`src/rtl/mesh_core_sink_pkg.sv`:
```
// Shared types for the mesh core sink: packet layout, node count and node id helper.
package mesh_core_sink_pkg;

    localparam int MESH_X = 4;
    localparam int MESH_Y = 4;
    localparam int NODES  = MESH_X * MESH_Y;
    localparam int SRC_W  = $clog2(NODES);
    localparam int DATA_W = 8;

    // The packet's own valid bit travels with the payload; handshaking uses i_data_val.
    typedef struct packed {
        logic              valid;
        logic [SRC_W-1:0]  source;
        logic [SRC_W-1:0]  dest;
        logic [DATA_W-1:0] data;
    } packet_t;

    localparam int PKT_W = $bits(packet_t);

    // Linear node id, row-major across the mesh.
    function automatic logic [SRC_W-1:0] node_id(input int x, input int y);
        return SRC_W'(y * MESH_X + x);
    endfunction

endpackage

```
`src/rtl/mesh_core_sink_fifo.sv`:
```
// Packet FIFO with registered storage; head is readable the cycle after the write edge.
// Exposes its occupancy so the sink can derive its enable from registered state.
module mesh_core_sink_fifo
    import mesh_core_sink_pkg::*;
#(
    parameter int DEPTH = 4,
    parameter int CNT_W = $clog2(DEPTH + 1)
) (
    input  logic             clk,
    input  logic             reset_n,
    input  logic             wr_en_i,
    input  packet_t          wr_data_i,
    input  logic             rd_en_i,
    output packet_t          rd_data_o,
    output logic             rd_val_o,
    output logic [CNT_W-1:0] count_o
);

    localparam int PTR_W = $clog2(DEPTH);

    packet_t          mem_q [DEPTH];
    logic [PTR_W-1:0] wr_ptr_q;
    logic [PTR_W-1:0] rd_ptr_q;
    logic [CNT_W-1:0] count_q;
    logic [CNT_W-1:0] count_d;
    logic             do_wr;
    logic             do_rd;

    // Writes are dropped when full and reads ignored when empty.
    assign do_wr = wr_en_i && (count_q != CNT_W'(DEPTH));
    assign do_rd = rd_en_i && (count_q != '0);

    // Occupancy next state: simultaneous push and pop leave it unchanged.
    always_comb begin
        count_d = count_q;
        case ({do_wr, do_rd})
            2'b10:   count_d = count_q + CNT_W'(1);
            2'b01:   count_d = count_q - CNT_W'(1);
            default: count_d = count_q;
        endcase
    end

    // Pointer and occupancy registers.
    always_ff @(posedge clk) begin
        if (!reset_n) begin
            wr_ptr_q <= '0;
            rd_ptr_q <= '0;
            count_q  <= '0;
        end else begin
            if (do_wr) wr_ptr_q <= wr_ptr_q + PTR_W'(1);
            if (do_rd) rd_ptr_q <= rd_ptr_q + PTR_W'(1);
            count_q <= count_d;
        end
    end

    // Payload storage; contents are don't-care while the slot is empty.
    always_ff @(posedge clk) begin
        if (do_wr) mem_q[wr_ptr_q] <= wr_data_i;
    end

    assign rd_val_o  = (count_q != '0);
    assign rd_data_o = rd_val_o ? mem_q[rd_ptr_q] : '0;
    assign count_o   = count_q;

endmodule

```
`src/rtl/mesh_core_sink.sv`:
```
// Core-port receiver: terminates valid/enable flow control, buffers packets for the
// core, and checks destination and per-source in-order delivery.
// Handshake: a packet is taken on a posedge where i_data_val && o_en; o_en depends on
// registered state only. The core pops the head on a posedge where o_data_val && i_drain.
module mesh_core_sink
    import mesh_core_sink_pkg::*;
#(
    parameter int X_NODES    = 4,
    parameter int Y_NODES    = 4,
    parameter int X_LOC      = 0,
    parameter int Y_LOC      = 0,
    parameter int FIFO_DEPTH = 4,
    parameter int CNT_W      = 16
) (
    input  logic             clk,
    input  logic             reset_n,
    input  packet_t          i_data,
    input  logic             i_data_val,
    output logic             o_en,
    input  logic             i_drain,
    output packet_t          o_data,
    output logic             o_data_val,
    output logic [CNT_W-1:0] o_rx_count,
    output logic             o_misroute,
    output logic             o_seq_err,
    output logic [SRC_W-1:0] o_err_source
);

    localparam int               N_NODES  = X_NODES * Y_NODES;
    localparam int               FCNT_W   = $clog2(FIFO_DEPTH + 1);
    localparam logic [SRC_W-1:0] LOCAL_ID = SRC_W'(Y_LOC * X_NODES + X_LOC);

    logic              reset_n_q;
    logic [FCNT_W-1:0] fifo_count;
    logic              accept;
    logic              src_ok;
    logic              dest_bad;
    logic              seq_bad;

    logic [CNT_W-1:0]  rx_count_q,   rx_count_d;
    logic              misroute_q,   misroute_d;
    logic              seq_err_q,    seq_err_d;
    logic [SRC_W-1:0]  err_source_q, err_source_d;
    logic [DATA_W-1:0] expected_q [N_NODES];
    logic [DATA_W-1:0] expected_d [N_NODES];

    // Delayed reset release so o_en rises one edge after reset_n is seen high.
    always_ff @(posedge clk) begin
        reset_n_q <= reset_n;
    end

    assign o_en   = reset_n_q && (fifo_count < FCNT_W'(FIFO_DEPTH));
    assign accept = i_data_val && o_en;

    // Sources outside the mesh cannot index the sequence table.
    if (N_NODES >= (1 << SRC_W)) begin : g_src_all
        assign src_ok = 1'b1;
    end else begin : g_src_range
        assign src_ok = (i_data.source < SRC_W'(N_NODES));
    end

    mesh_core_sink_fifo #(
        .DEPTH (FIFO_DEPTH),
        .CNT_W (FCNT_W)
    ) u_fifo (
        .clk       (clk),
        .reset_n   (reset_n),
        .wr_en_i   (accept),
        .wr_data_i (i_data),
        .rd_en_i   (i_drain),
        .rd_data_o (o_data),
        .rd_val_o  (o_data_val),
        .count_o   (fifo_count)
    );

    // Checker next state: counters, sticky flags and the per-source expected table.
    always_comb begin
        rx_count_d   = rx_count_q;
        misroute_d   = misroute_q;
        seq_err_d    = seq_err_q;
        err_source_d = err_source_q;
        expected_d   = expected_q;
        dest_bad     = (i_data.dest != LOCAL_ID) || !src_ok;
        seq_bad      = 1'b0;
        if (accept) begin
            if (rx_count_q != '1) rx_count_d = rx_count_q + CNT_W'(1);
            if (src_ok) begin
                seq_bad = (i_data.data != expected_q[i_data.source]);
                // Match or mismatch, the table follows the received data.
                expected_d[i_data.source] = i_data.data + DATA_W'(1);
            end
            if (dest_bad) misroute_d = 1'b1;
            if (seq_bad)  seq_err_d  = 1'b1;
            if (dest_bad || seq_bad) err_source_d = i_data.source;
        end
    end

    // Checker state registers.
    always_ff @(posedge clk) begin
        if (!reset_n) begin
            rx_count_q   <= '0;
            misroute_q   <= 1'b0;
            seq_err_q    <= 1'b0;
            err_source_q <= '0;
            for (int i = 0; i < N_NODES; i++) expected_q[i] <= DATA_W'(1);
        end else begin
            rx_count_q   <= rx_count_d;
            misroute_q   <= misroute_d;
            seq_err_q    <= seq_err_d;
            err_source_q <= err_source_d;
            expected_q   <= expected_d;
        end
    end

    assign o_rx_count   = rx_count_q;
    assign o_misroute   = misroute_q;
    assign o_seq_err    = seq_err_q;
    assign o_err_source = err_source_q;

endmodule

```
`config.mk`:
```
export PLATFORM = ihp-sg13g2
export DESIGN_NAME = mesh_core_sink
export DESIGN_NICKNAME = d
export VERILOG_FILES = /design/src/rtl/mesh_core_sink_pkg.sv /design/src/rtl/mesh_core_sink_fifo.sv /design/src/rtl/mesh_core_sink.sv
export SDC_FILE = /design/constraint.sdc
export NUM_CORES = 1
export LEC_CHECK = 0
export ABC_AREA = 1
export BUFFER_PORTS_ARGS = -buffer_cell sg13g2_buf_4
export CAP_MARGIN = 20
export CORE_MARGIN = 24
export CORE_UTILIZATION = 35
export DETAILED_ROUTE_END_ITERATION = 8
export GPL_TIMING_DRIVEN = 0
export PLACE_DENSITY = 0.53
export SLEW_MARGIN = 20
export SYNTH_ARGS = -nofsm -noshare
export SYNTH_HDL_FRONTEND = slang
export SYNTH_SLANG_ARGS = --single-unit
```
`constraint.sdc`:
```
create_clock -name clk -period 1.7 [get_ports clk]
set_clock_uncertainty 0.1 [all_clocks]
set_input_delay 0.17 -clock clk [delete_from_list [all_inputs] [get_ports clk]]
set_output_delay 0.17 -clock clk [all_outputs]
set_load 0.005 [all_outputs]
```
==> metrics.txt, run 1 <==
outcome finished clean; antenna violations before repair 0; max-fanout violation count 0; worst reg2reg path startpoint o_rx_count[2]$_SDFFE_PN0P_; Reg-to-Reg End o_rx_count[2]$_SDFFE_PN0P_; share of the synthesized area in the top cell type 53.7%; CP Capture Type flip-flop; synth cell count leaders nand2_1, dfrbpq_1, o21ai_1; critical path data required time about 1800 ps; vias after detailed routing about 11k; initial core utilization 35.8%; Final Hold Fails 0; register area share after synthesis 53.7%; Post-Place Setup Slack -1290 ps; well tap count 0; CTS H-tree depth 3; cts bufs inserted 38; Psw about 2.7 mW; most numerous cell in the Yosys netlist nand2_1; Post-DRT Antenna Nets 0; die width about 290 um; crit share post-route 100%; Placer Congestion roughly 0.50; fin nets 1940; Skew-Pair Late Insertion Delay roughly 300 ps; hold_ws around 68 ps; Residual DRC 0; share of layout cells above drive strength 1 roughly 17%; Area Overhead vs Synth 33.6%; PwrDens about 510 mW/mm^2; # IOs 62; WL/cell between 20 and 30 um; drt pass-1 iters 5; antenna cells 0; dominant cells by area after synthesis dfrbpq_1, nand2_1, o21ai_1; clock sink count around 230; Gate Count Post-Synth roughly 1.4k; clock transition at the registers of the reported paths roughly 30 ps; RSZ-0062 raised after global routing yes; FF+latch count, synth approximately 230; die height 292 um; beginning of the worst hold path i_data[0]; core area approximately 0.058 sq mm; switching share of power 19.0%; FMAX around 600 MHz; I/O Buffers 60; CTS tree built; relative slew slack 83.8%; internal power 11.5 mW; Gate power share 10.7%; average size of a mapped cell between 10 and 15 sq um; Flop pwr share a little under three fifths; worst reg-to-reg path cell count 17; crit path kind reg2reg; vias in the first global route approximately 11k; clk buf depth 3; number of max-cap violations 0; hold path depth 3; Critical Path Start Type flip-flop; crit-path max FO 8; yosys warns 1; Hold EP expected_q[72]$_SDFFE_PN1P_; fin worst setup slack 0.384 ps; maximum VDD drop about 24000 uV; Slew @ Worst Pin about 400 ps; clock power share between 30% and 40%; leakage between 2000 and 2500 nW; vias per cell about 5.6; synth unique cells 27; GRT Util Overall 8.60%; initial DRC count ~580; Post-DP HPWL between 40000 and 50000 um; DRT Wirelength roughly 56000 um; Tmin final 1700 ps; Site Rows 63; Yosys top cell by area dfrbpq_1; Top FF cell, synth dfrbpq_1; final setup vio count 0; grt ovf 0; HP Class in2reg; Root Buffer buf_8; Slew Limit Fails 0; Reg2Reg Setup Slack 0.4 ps; full die area around 0.085 sq mm; Worst EP arrival roughly 1800 ps; Netlist Area Pre-Place roughly 0.021 sq mm; first-pass GRT wire length 82200 um; largest net degree at the start of global routing 9
## routing by layer
metal | track usage [%] | wire, um
Metal5 | 0 | 22
Metal4 | 0.590 | 2680
Metal3 | 13.8 | 24700
Metal2 | 20.7 | 28800
## state kept, by name, summed over array words and instances (netlist names), named ones only
signal and flops:
u_fifo.wr_ptr_q 2, expected_q 128, o_seq_err 1, reset_n_q 1, u_fifo.rd_ptr_q 2, o_rx_count 16
u_fifo.mem_q 68, o_err_source 4, u_fifo.count_o 3, o_misroute 1
## final cells by class
type / instances / area, sq um
repair buffers: 246 / 3080
multi-input cells: 972 / 8600
clock buffers: 41 / 1660
tie cells: 228 / 1650
plain buffers: 92 / 971
clock inverters: 1 / 10.9
fillers: 3484 / 30300
flip-flops and latches: 228 / 11200
inverters: 113 / 648
## power groups by stage
stage | registers, mW | logic (mW) | clock network [mW]
2_1_floorplan | 7.84 | 0.729 | 0
3_3_place_gp | 7.87 | 1.20 | 0
3_5_place_dp | 7.87 | 1.30 | 0
4_1_cts | 7.82 | 1.42 | 4.90
5_1_grt | 7.85 | 1.66 | 5.11
6_report | 7.82 | 1.51 | 4.85
## worst max-delay path by stage
stage,startpoint,end,slack (ps)
floorplan,o_rx_count[2]$_SDFFE_PN0P_,o_rx_count[12]$_SDFFE_PN0P_,100
global placement,i_data[13],o_err_source[2]$_SDFFE_PN0P_,-650
detailed placement,i_data[13],o_err_source[2]$_SDFFE_PN0P_,-1290
CTS,i_data[13],o_err_source[2]$_SDFFE_PN0P_,-20
global route,o_rx_count[1]$_SDFFE_PN0P_,o_rx_count[2]$_SDFFE_PN0P_,-160
finish,o_rx_count[2]$_SDFFE_PN0P_,o_rx_count[2]$_SDFFE_PN0P_,0.4
## per-stage QoR
stage / cells / cell area, sq um / TNS [ps] / utilization, % / power, mW
2_1_floorplan: 1635 / 22500 / 0 / - / 8.57
3_3_place_gp: 1695 / 23300 / -16380 / 40.2 / 9.07
3_5_place_dp: 1785 / 24000 / -48420 / 41.3 / 9.17
4_1_cts: 1906 / 27000 / -84.0 / 46.5 / 14.1
5_1_grt: 1921 / 27800 / -1980 / 47.9 / 14.6
6_report: 1921 / 27800 / 0 / 47.9 / 14.2
## worst max-delay path: stages, from the launching register on
cell	delay (ps)
dfrbpq_2	210
inv_8	30
nor2_2	70
nand2_2	70
nor2_2	60
nand4_1	150
nor2_2	90
nand3_1	120
nor2b_2	90
nand2_2	60
nor2_2	70
nand2_2	90
nand2_2	90
buf_8	90
buf_16	70
nand2_2	40
nand2_2	40
nor2_2	30
## repair_timing
item                                    4_1_cts  5_1_grt
setup buffers                                66       26
gates resized for setup                     140      116
pin swaps                                    25       45
hold buffers                                 16        0
endpoints found under the hold margin        25        0
endpoints found under the setup margin      172      170
## layout by cell type, fill, tap and decap left out, types with 37 or more instances in the layout
cell type  instances
nand2_1          255
o21ai_1          228
tiehi            228
dfrbpq_1         224
buf_1            173
a21oi_1          169
inv_1            105
buf_4             77
nor2_2            70
nand3_1           59
nor2_1            59
nand2_2           47
buf_16            41
buf_8             39
nand2b_1          37
## kinds of logic (layout without fill, tap and decap cells)
family | count (synthesis) | count (layout) | synth area share, %
AND/OR/NAND/NOR | 553 | 553 | 20.8
AO/OA/AOI/OAI | 409 | 409 | 18.0
flip-flops | 228 | 228 | 53.7
buffers and inverters | 207 | 493 | 6.76
XOR/XNOR | 10 | 10 | 0.697
other | 1 | 228 | 0.0349
No activity file was read; power rests on OpenSTA's default activity.
==> inputs of run 2 (changes only) <==
--- a/config.mk
+++ b/config.mk
@@ -9,10 +9,9 @@
 export BUFFER_PORTS_ARGS = -buffer_cell sg13g2_buf_4
 export CAP_MARGIN = 20
 export CORE_MARGIN = 24
-export CORE_UTILIZATION = 35
+export CORE_UTILIZATION = 50
 export DETAILED_ROUTE_END_ITERATION = 8
-export GPL_TIMING_DRIVEN = 0
-export PLACE_DENSITY = 0.53
+export PLACE_DENSITY = 0.71
 export SLEW_MARGIN = 20
 export SYNTH_ARGS = -nofsm -noshare
 export SYNTH_HDL_FRONTEND = slang
==> run 2 against run 1 <==
The run now ends with negative setup slack unresolved. Hold slack got worse by 7.4 ps. Highest routed layer unchanged. Register-to-register slack is essentially flat. Combinational power fell by 13%. Critical path depth decreased by 1.
==> metrics.txt, run 2 (same netlist as run 1, synthesis figures left out) <==
Fill cells 2058 (-41%); routed wl Metal3 19200 um (-23%); clk buf depth 3 (unchanged); vias per cell 5.58 (-1.1%); clock transition at the registers of the reported paths 30 ps (about the same); Slew Limit Fails 0 (unchanged); max-fanout violation count 0 (unchanged); critical path data required time 1770 ps (about the same); Worst path slowest cell dfrbpq_1; Area Overhead vs Synth 28.4%; crit path kind reg2reg; Skew-Pair Late Insertion Delay 290 ps (about the same); Largest Register expected_q; most frequent cells in the layout nand2_1, o21ai_1, tiehi; FMAX 586 MHz (-0.35%); Worst EP arrival 1770 ps (about the same); initial DRC count 620 (+7.5%); largest net degree at the start of global routing 9 (unchanged); vias after detailed routing 10.5k (-3.1%); crit-path leading delay family simple AND/OR/NAND/NOR gates; GRT Util Overall 9.09% (+0.48 points); first-pass GRT wire length 69400 um (-16%); number of max-cap violations 0 (unchanged); DRT Wirelength 44600 um (-21%); Post-DRT Antenna Nets 0 (unchanged); failing checks negative setup slack; share of layout cells above drive strength 1 11.9% (-5.5 points); Residual DRC 0 (unchanged); Psw 2.49 mW (-7.7%); Root Buffer buf_8; outcome finished, violations left; Site Rows 53 (-16%); Post-DP HPWL 34000 um (-19%); core area 0.0409 sq mm (-30%); relative slew slack 82.0% (-1.8 points); RSZ-0062 raised after global routing yes; Final Hold Fails 0 (unchanged); Placer Congestion 0.486 (-2.2%); antenna violations before repair 0 (unchanged); Hold EP o_rx_count[9]$_SDFFE_PN0P_; Reg-to-Reg End o_rx_count[8]$_SDFFE_PN0P_; hold path depth 4 (+1); clock power share 34.2% (about the same); fin worst setup slack -5.59 ps (-5.98 ps); most common cell after layout, fill and taps aside nand2_1; beginning of the worst hold path reset_n; grt ovf 0 (unchanged); worst reg2reg path startpoint o_rx_count[1]$_SDFFE_PN0P_; # IOs 62 (unchanged); full die area 0.0635 sq mm (-25%); worst reg-to-reg path cell count 16 (-1); drt pass-1 iters 4 (-1); cts bufs inserted 38 (unchanged); Tmin final 1710 ps (+5.98 ps); Largest register FFs 128 (unchanged); Critical Path Start Type flip-flop; switching share of power 17.9% (-1.1 points); fin util 65.4% (+18 points); Metal4 wire len 1550 um (-42%); well tap count 0 (unchanged); hold_ws 60.5 ps (-7.42 ps); vias in the first global route 10.4k (-5.2%); antenna cells 0 (unchanged); crit share post-route 100% (+0.35 points); DRT Metal2 WL 23900 um (-17%); CTS tree built; crit-path max cell delay 190 ps (-20 ps); CTS H-tree depth 3 (unchanged); final setup vio count 2 (+2); leakage 1050 nW (-49%); WL/cell 23.7 um (-19%); fin nets 1902 (-2.0%); CP Capture Type flip-flop; Flop pwr share 56.4% (+1.2 points); initial core utilization 50.9% (+15 points); HP Class in2reg; die height 252 um (-14%); crit-path max FO 8 (unchanged); PwrDens 519 mW/mm^2 (+1.8%); Slew @ Worst Pin 452 ps (+45.8 ps); Buf/Inv on CP 2 (-1); clock sink count 228 (unchanged); maximum VDD drop 37700 uV (+57%); die width 252 um (-14%); internal power 11.4 mW (-0.82%); Gate power share 9.4% (-1.3 points); Reg2Reg Setup Slack -6 ps (about the same); cell chain of the critical path nand2_2 > nor2_2 > nand2_2 > nor2_2 > nand4_1 > nor2_2 > nand3_1 > nor2b_2 > nand2_2 > nor2_2 > nand2_2 > buf_8 > buf_8 > nand2_1 > nand2_1 > a21oi_1; I/O Buffers 61 (+1.7%)
run 2: final cells by class:
| type | instances | area, sq um | share of cell area [%] |
|---|---|---|---|
| timing repair buffer | 300 | 3290 | 12.3 |
| tie | 228 | 1650 | 6.19 |
| sequential | 228 | 11200 | 41.8 |
| inverter | 113 | 637 | 2.38 |
| multi-input combinational | 972 | 8290 | 31.0 |
| clock buffer | 41 | 1660 | 6.23 |
| clock inverter | 1 | 10.9 | 0.0407 |
run 2: layer usage:
layer / vias up / global-route usage, % / part of all wire [%]
Metal1: 5498 / - / -
Metal2: 4740 / 22.9 / 54
Metal3: 259 / 14.2 / 43
Metal4: 4 / 0.101 / 3.5
Metal5: - / 0 / 0.058
run 2: worst min-delay path: stages:
cell and delay, ps:
buf_4 90, buf_1 90, nand2_1 40, nor2_1 30
run 2: through the flow:
| stage | area (sq um) | cells | TNS [ps] | setup WS, ps | total power [mW] |
|---|---|---|---|---|---|
| after floorplan | 22500 | 1635 | 0 | 101 | 8.57 |
| final | 26700 | 1883 | -8.86 | -5.59 | 13.9 |
| after CTS | 26600 | 1874 | 0 | 4.67 | 13.9 |
| after global placement | 24600 | 1812 | -975 | -220 | 9.11 |
| after detailed placement | 24600 | 1812 | -1240 | -249 | 9.14 |
| after global routing | 26700 | 1883 | -1640 | -143 | 14.3 |
run 2: how the worst max path moves through the flow:
stage,from,end,slack (ps),cells past startpoint
6_report,o_rx_count[1]$_SDFFE_PN0P_,o_rx_count[8]$_SDFFE_PN0P_,-6,16
5_1_grt,o_rx_count[1]$_SDFFE_PN0P_,o_rx_count[3]$_SDFFE_PN0P_,-140,16
4_1_cts,o_rx_count[1]$_SDFFE_PN0P_,o_rx_count[3]$_SDFFE_PN0P_,5,16
3_5_place_dp,i_data[12],o_err_source[3]$_SDFFE_PN0P_,-250,20
3_3_place_gp,i_data[12],o_err_source[3]$_SDFFE_PN0P_,-220,18
2_1_floorplan,o_rx_count[2]$_SDFFE_PN0P_,o_rx_count[12]$_SDFFE_PN0P_,100,15
run 2: power groups by stage:
stage               combinational (mW)  clock [mW]  sequential (mW)
floorplan                        0.729           0             7.84
global placement                  1.24           0             7.88
detailed placement                1.25           0             7.88
CTS                               1.29        4.77             7.83
global route                      1.46        4.96             7.85
finish                            1.31        4.74             7.83
run 2: timing repair:
| item | 4_1_cts | 5_1_grt |
|---|---|---|
| pin swaps | 1 | 2 |
| gates resized for setup | 2 | 24 |
| setup buffers | 9 | 9 |
| hold buffers | 11 | 0 |
| hold endpoints to repair | 14 | 0 |
| endpoints found under the setup margin | 16 | 36 |
==> inputs of run 3 (changes only) <==
--- a/config.mk
+++ b/config.mk
@@ -9,9 +9,9 @@
 export BUFFER_PORTS_ARGS = -buffer_cell sg13g2_buf_4
 export CAP_MARGIN = 20
 export CORE_MARGIN = 24
-export CORE_UTILIZATION = 50
+export CORE_UTILIZATION = 43
 export DETAILED_ROUTE_END_ITERATION = 8
-export PLACE_DENSITY = 0.71
+export PLACE_DENSITY = 0.62
 export SLEW_MARGIN = 20
 export SYNTH_ARGS = -nofsm -noshare
 export SYNTH_HDL_FRONTEND = slang
==> run 3 against run 2 <==
The run now ends clean. Combinational power is essentially flat. Largest power group unchanged. Critical path depth decreased by 1. Power is 0.20% higher. Die area rose by 13%. Clock power grew 0.8%. Register-to-register slack better by 60 ps. Count of clock-buffer cells in the layout did not move. Final area fell by 0.30%. Wire length is 0.98% higher.
==> metrics.txt, run 3 (same netlist as run 1, synthesis figures left out) <==
Fill cells 2644 (+28%); CTS tree built; first-pass GRT wire length 69600 um (+0.31%); antenna violations before repair 0 (unchanged); vias per cell 5.51 (-1.2%); Residual DRC 0 (unchanged); Worst EP arrival 1710 ps (-60 ps); core area 0.0474 sq mm (+16%); crit share post-route 97.0% (-3.3 points); Site Rows 57 (+7.5%); HP Class in2reg; vias after detailed routing 10.3k (-2.0%); number of max-cap violations 0 (unchanged); clock power share 34.4% (+0.2 points); most frequent cells in the layout nand2_1, o21ai_1, tiehi; Critical Path Start Type flip-flop; initial DRC count 580 (-6.5%); leakage 1450 nW (+37%); crit-path max FO 8 (unchanged); most common cell after layout, fill and taps aside nand2_1; clk buf depth 3 (unchanged); DRT Metal2 WL 23900 um (+0.35%); PwrDens 522 mW/mm^2 (+0.50%); crit path kind reg2reg; die width 268 um (+6.3%); vias in the first global route 10.4k (-0.14%); Psw 2.52 mW (+1.0%); Slew @ Worst Pin 395 ps (-56.9 ps); max-fanout violation count 0 (unchanged); Root Buffer buf_8; clock sink count 228 (unchanged); Placer Congestion 0.507 (+4.2%); Reg2Reg Setup Slack 50 ps (+60 ps); fin util 56.3% (-9.1 points); Skew-Pair Late Insertion Delay 300 ps (about the same); clock transition at the registers of the reported paths 30 ps (about the same); routed wl Metal3 19800 um (+3.6%); Largest Register expected_q; Slew Limit Fails 0 (unchanged); Post-DP HPWL 35100 um (+3.1%); share of layout cells above drive strength 1 12.2% (+0.25 points); final setup vio count 0 (-2); final cell count without fillers 1869 (-0.74%); Tmin final 1650 ps (-56.2 ps); Flop pwr share 56.3% (about the same); relative slew slack 84.2% (+2.3 points); internal power 11.4 mW (about the same); initial core utilization 43.9% (-7.0 points); Final Hold Fails 0 (unchanged); I/O Buffers 61 (unchanged); drt pass-1 iters 5 (+1); well tap count 0 (unchanged); GRT Util Overall 8.16% (-0.93 points); CTS H-tree depth 3 (unchanged); largest net degree at the start of global routing 9 (unchanged); FMAX 606 MHz (+3.4%); Metal4 wire len 1220 um (-21%); antenna cells 0 (unchanged); fin nets 1888 (-0.74%); Area Overhead vs Synth 28.0%; # IOs 62 (unchanged); Largest register FFs 128 (unchanged); full die area 0.0718 sq mm (+13%); die height 268 um (+6.3%); WL/cell 24.1 um (+1.7%); CP Capture Type flip-flop; switching share of power 18.1% (+0.15 points); RSZ-0062 raised after global routing yes; Gate power share 9.4% (about the same); DRT Wirelength 45000 um (+0.98%); outcome finished clean; Cells after DPL 1801 (-0.61%); cts bufs inserted 38 (unchanged); maximum VDD drop 21800 uV (-42%); critical path data required time 1760 ps (about the same); grt ovf 0 (unchanged); Post-DRT Antenna Nets 0 (unchanged)
-- run 3: cell types whose count changed in the layout (fill, tap and decap cells not counted), moves of 4 or more --
cell / change
buf_1: -22
buf_8: +4
nand2_1: -4
buf_2: +6
nor2_2: -5
nor2_1: +5
nand2_2: +4
-- run 3: power groups by stage --
stage	sequential, mW	combinational [mW]	clock, mW
global route	7.85	1.46	5.04
CTS	7.83	1.29	4.82
global placement	7.88	1.24	0
floorplan	7.84	0.729	0
detailed placement	7.88	1.26	0
finish	7.83	1.30	4.78
-- run 3: metal layers --
layer	GRT usage [%]	vias up	part of all wire, %
Metal1	-	5466	-
Metal2	20.2	4671	53
Metal3	13.1	157	44
Metal4	0.0892	2	2.7
Metal5	0	-	0.033
-- run 3: what timing repair did --
action	4_1_cts	5_1_grt
setup endpoints to repair	0	70
gates resized for setup	0	22
endpoints found under the hold margin	18	0
setup buffers	0	13
hold buffers	13	0
-- run 3: final timing paths --
kind	startpoint	to	depth (start not counted)
setup / recovery	o_rx_count[1]$_SDFFE_PN0P_	o_rx_count[1]$_SDFFE_PN0P_	15
hold / removal	i_data[15]	u_fifo.mem_q[2][15]$_DFFE_PP_	4
setup reg to reg	o_rx_count[1]$_SDFFE_PN0P_	o_rx_count[1]$_SDFFE_PN0P_	15
hold reg to reg	u_fifo.mem_q[1][16]$_DFFE_PP_	u_fifo.mem_q[1][16]$_DFFE_PP_	2
-- run 3: area by class of cell --
cell class | instances | area (sq um) | area share (%)
Clock buffer | 41 | 1660 | 6.24
Clock inverter | 1 | 10.9 | 0.0409
Inverter | 113 | 635 | 2.38
Multi-Input combinational cell | 972 | 8280 | 31.1
Sequential cell | 228 | 11200 | 41.9
Tie cell | 228 | 1650 | 6.21
Timing Repair Buffer | 286 | 3230 | 12.1
-- run 3: stage by stage --
step	hold WS [ps]	total power, mW	setup WS, ps	TNS (ps)	area, sq um
after floorplan	102	8.57	101	0	22500
after global placement	174	9.12	-190	-850	24500
after detailed placement	179	9.14	-204	-865	24500
after CTS	8.62	13.9	5.65	0	26400
after global routing	30.9	14.3	-96.7	-878	26600
final	32.7	13.9	50.6	0	26600
-- run 3: critical path, stage by stage, from the launching register on --
cell and delay (ps):
dfrbpq_1 190, nand2_2 70, nor2_2 70, nand2_2 60
nor2_2 60, nand4_1 150, nor2_2 100, nand3_1 110
nor2b_2 80, nand2_2 60, nor2_2 70, nand2_2 110
buf_8 110, buf_1 70, a21oi_1 80, nor3_2 40
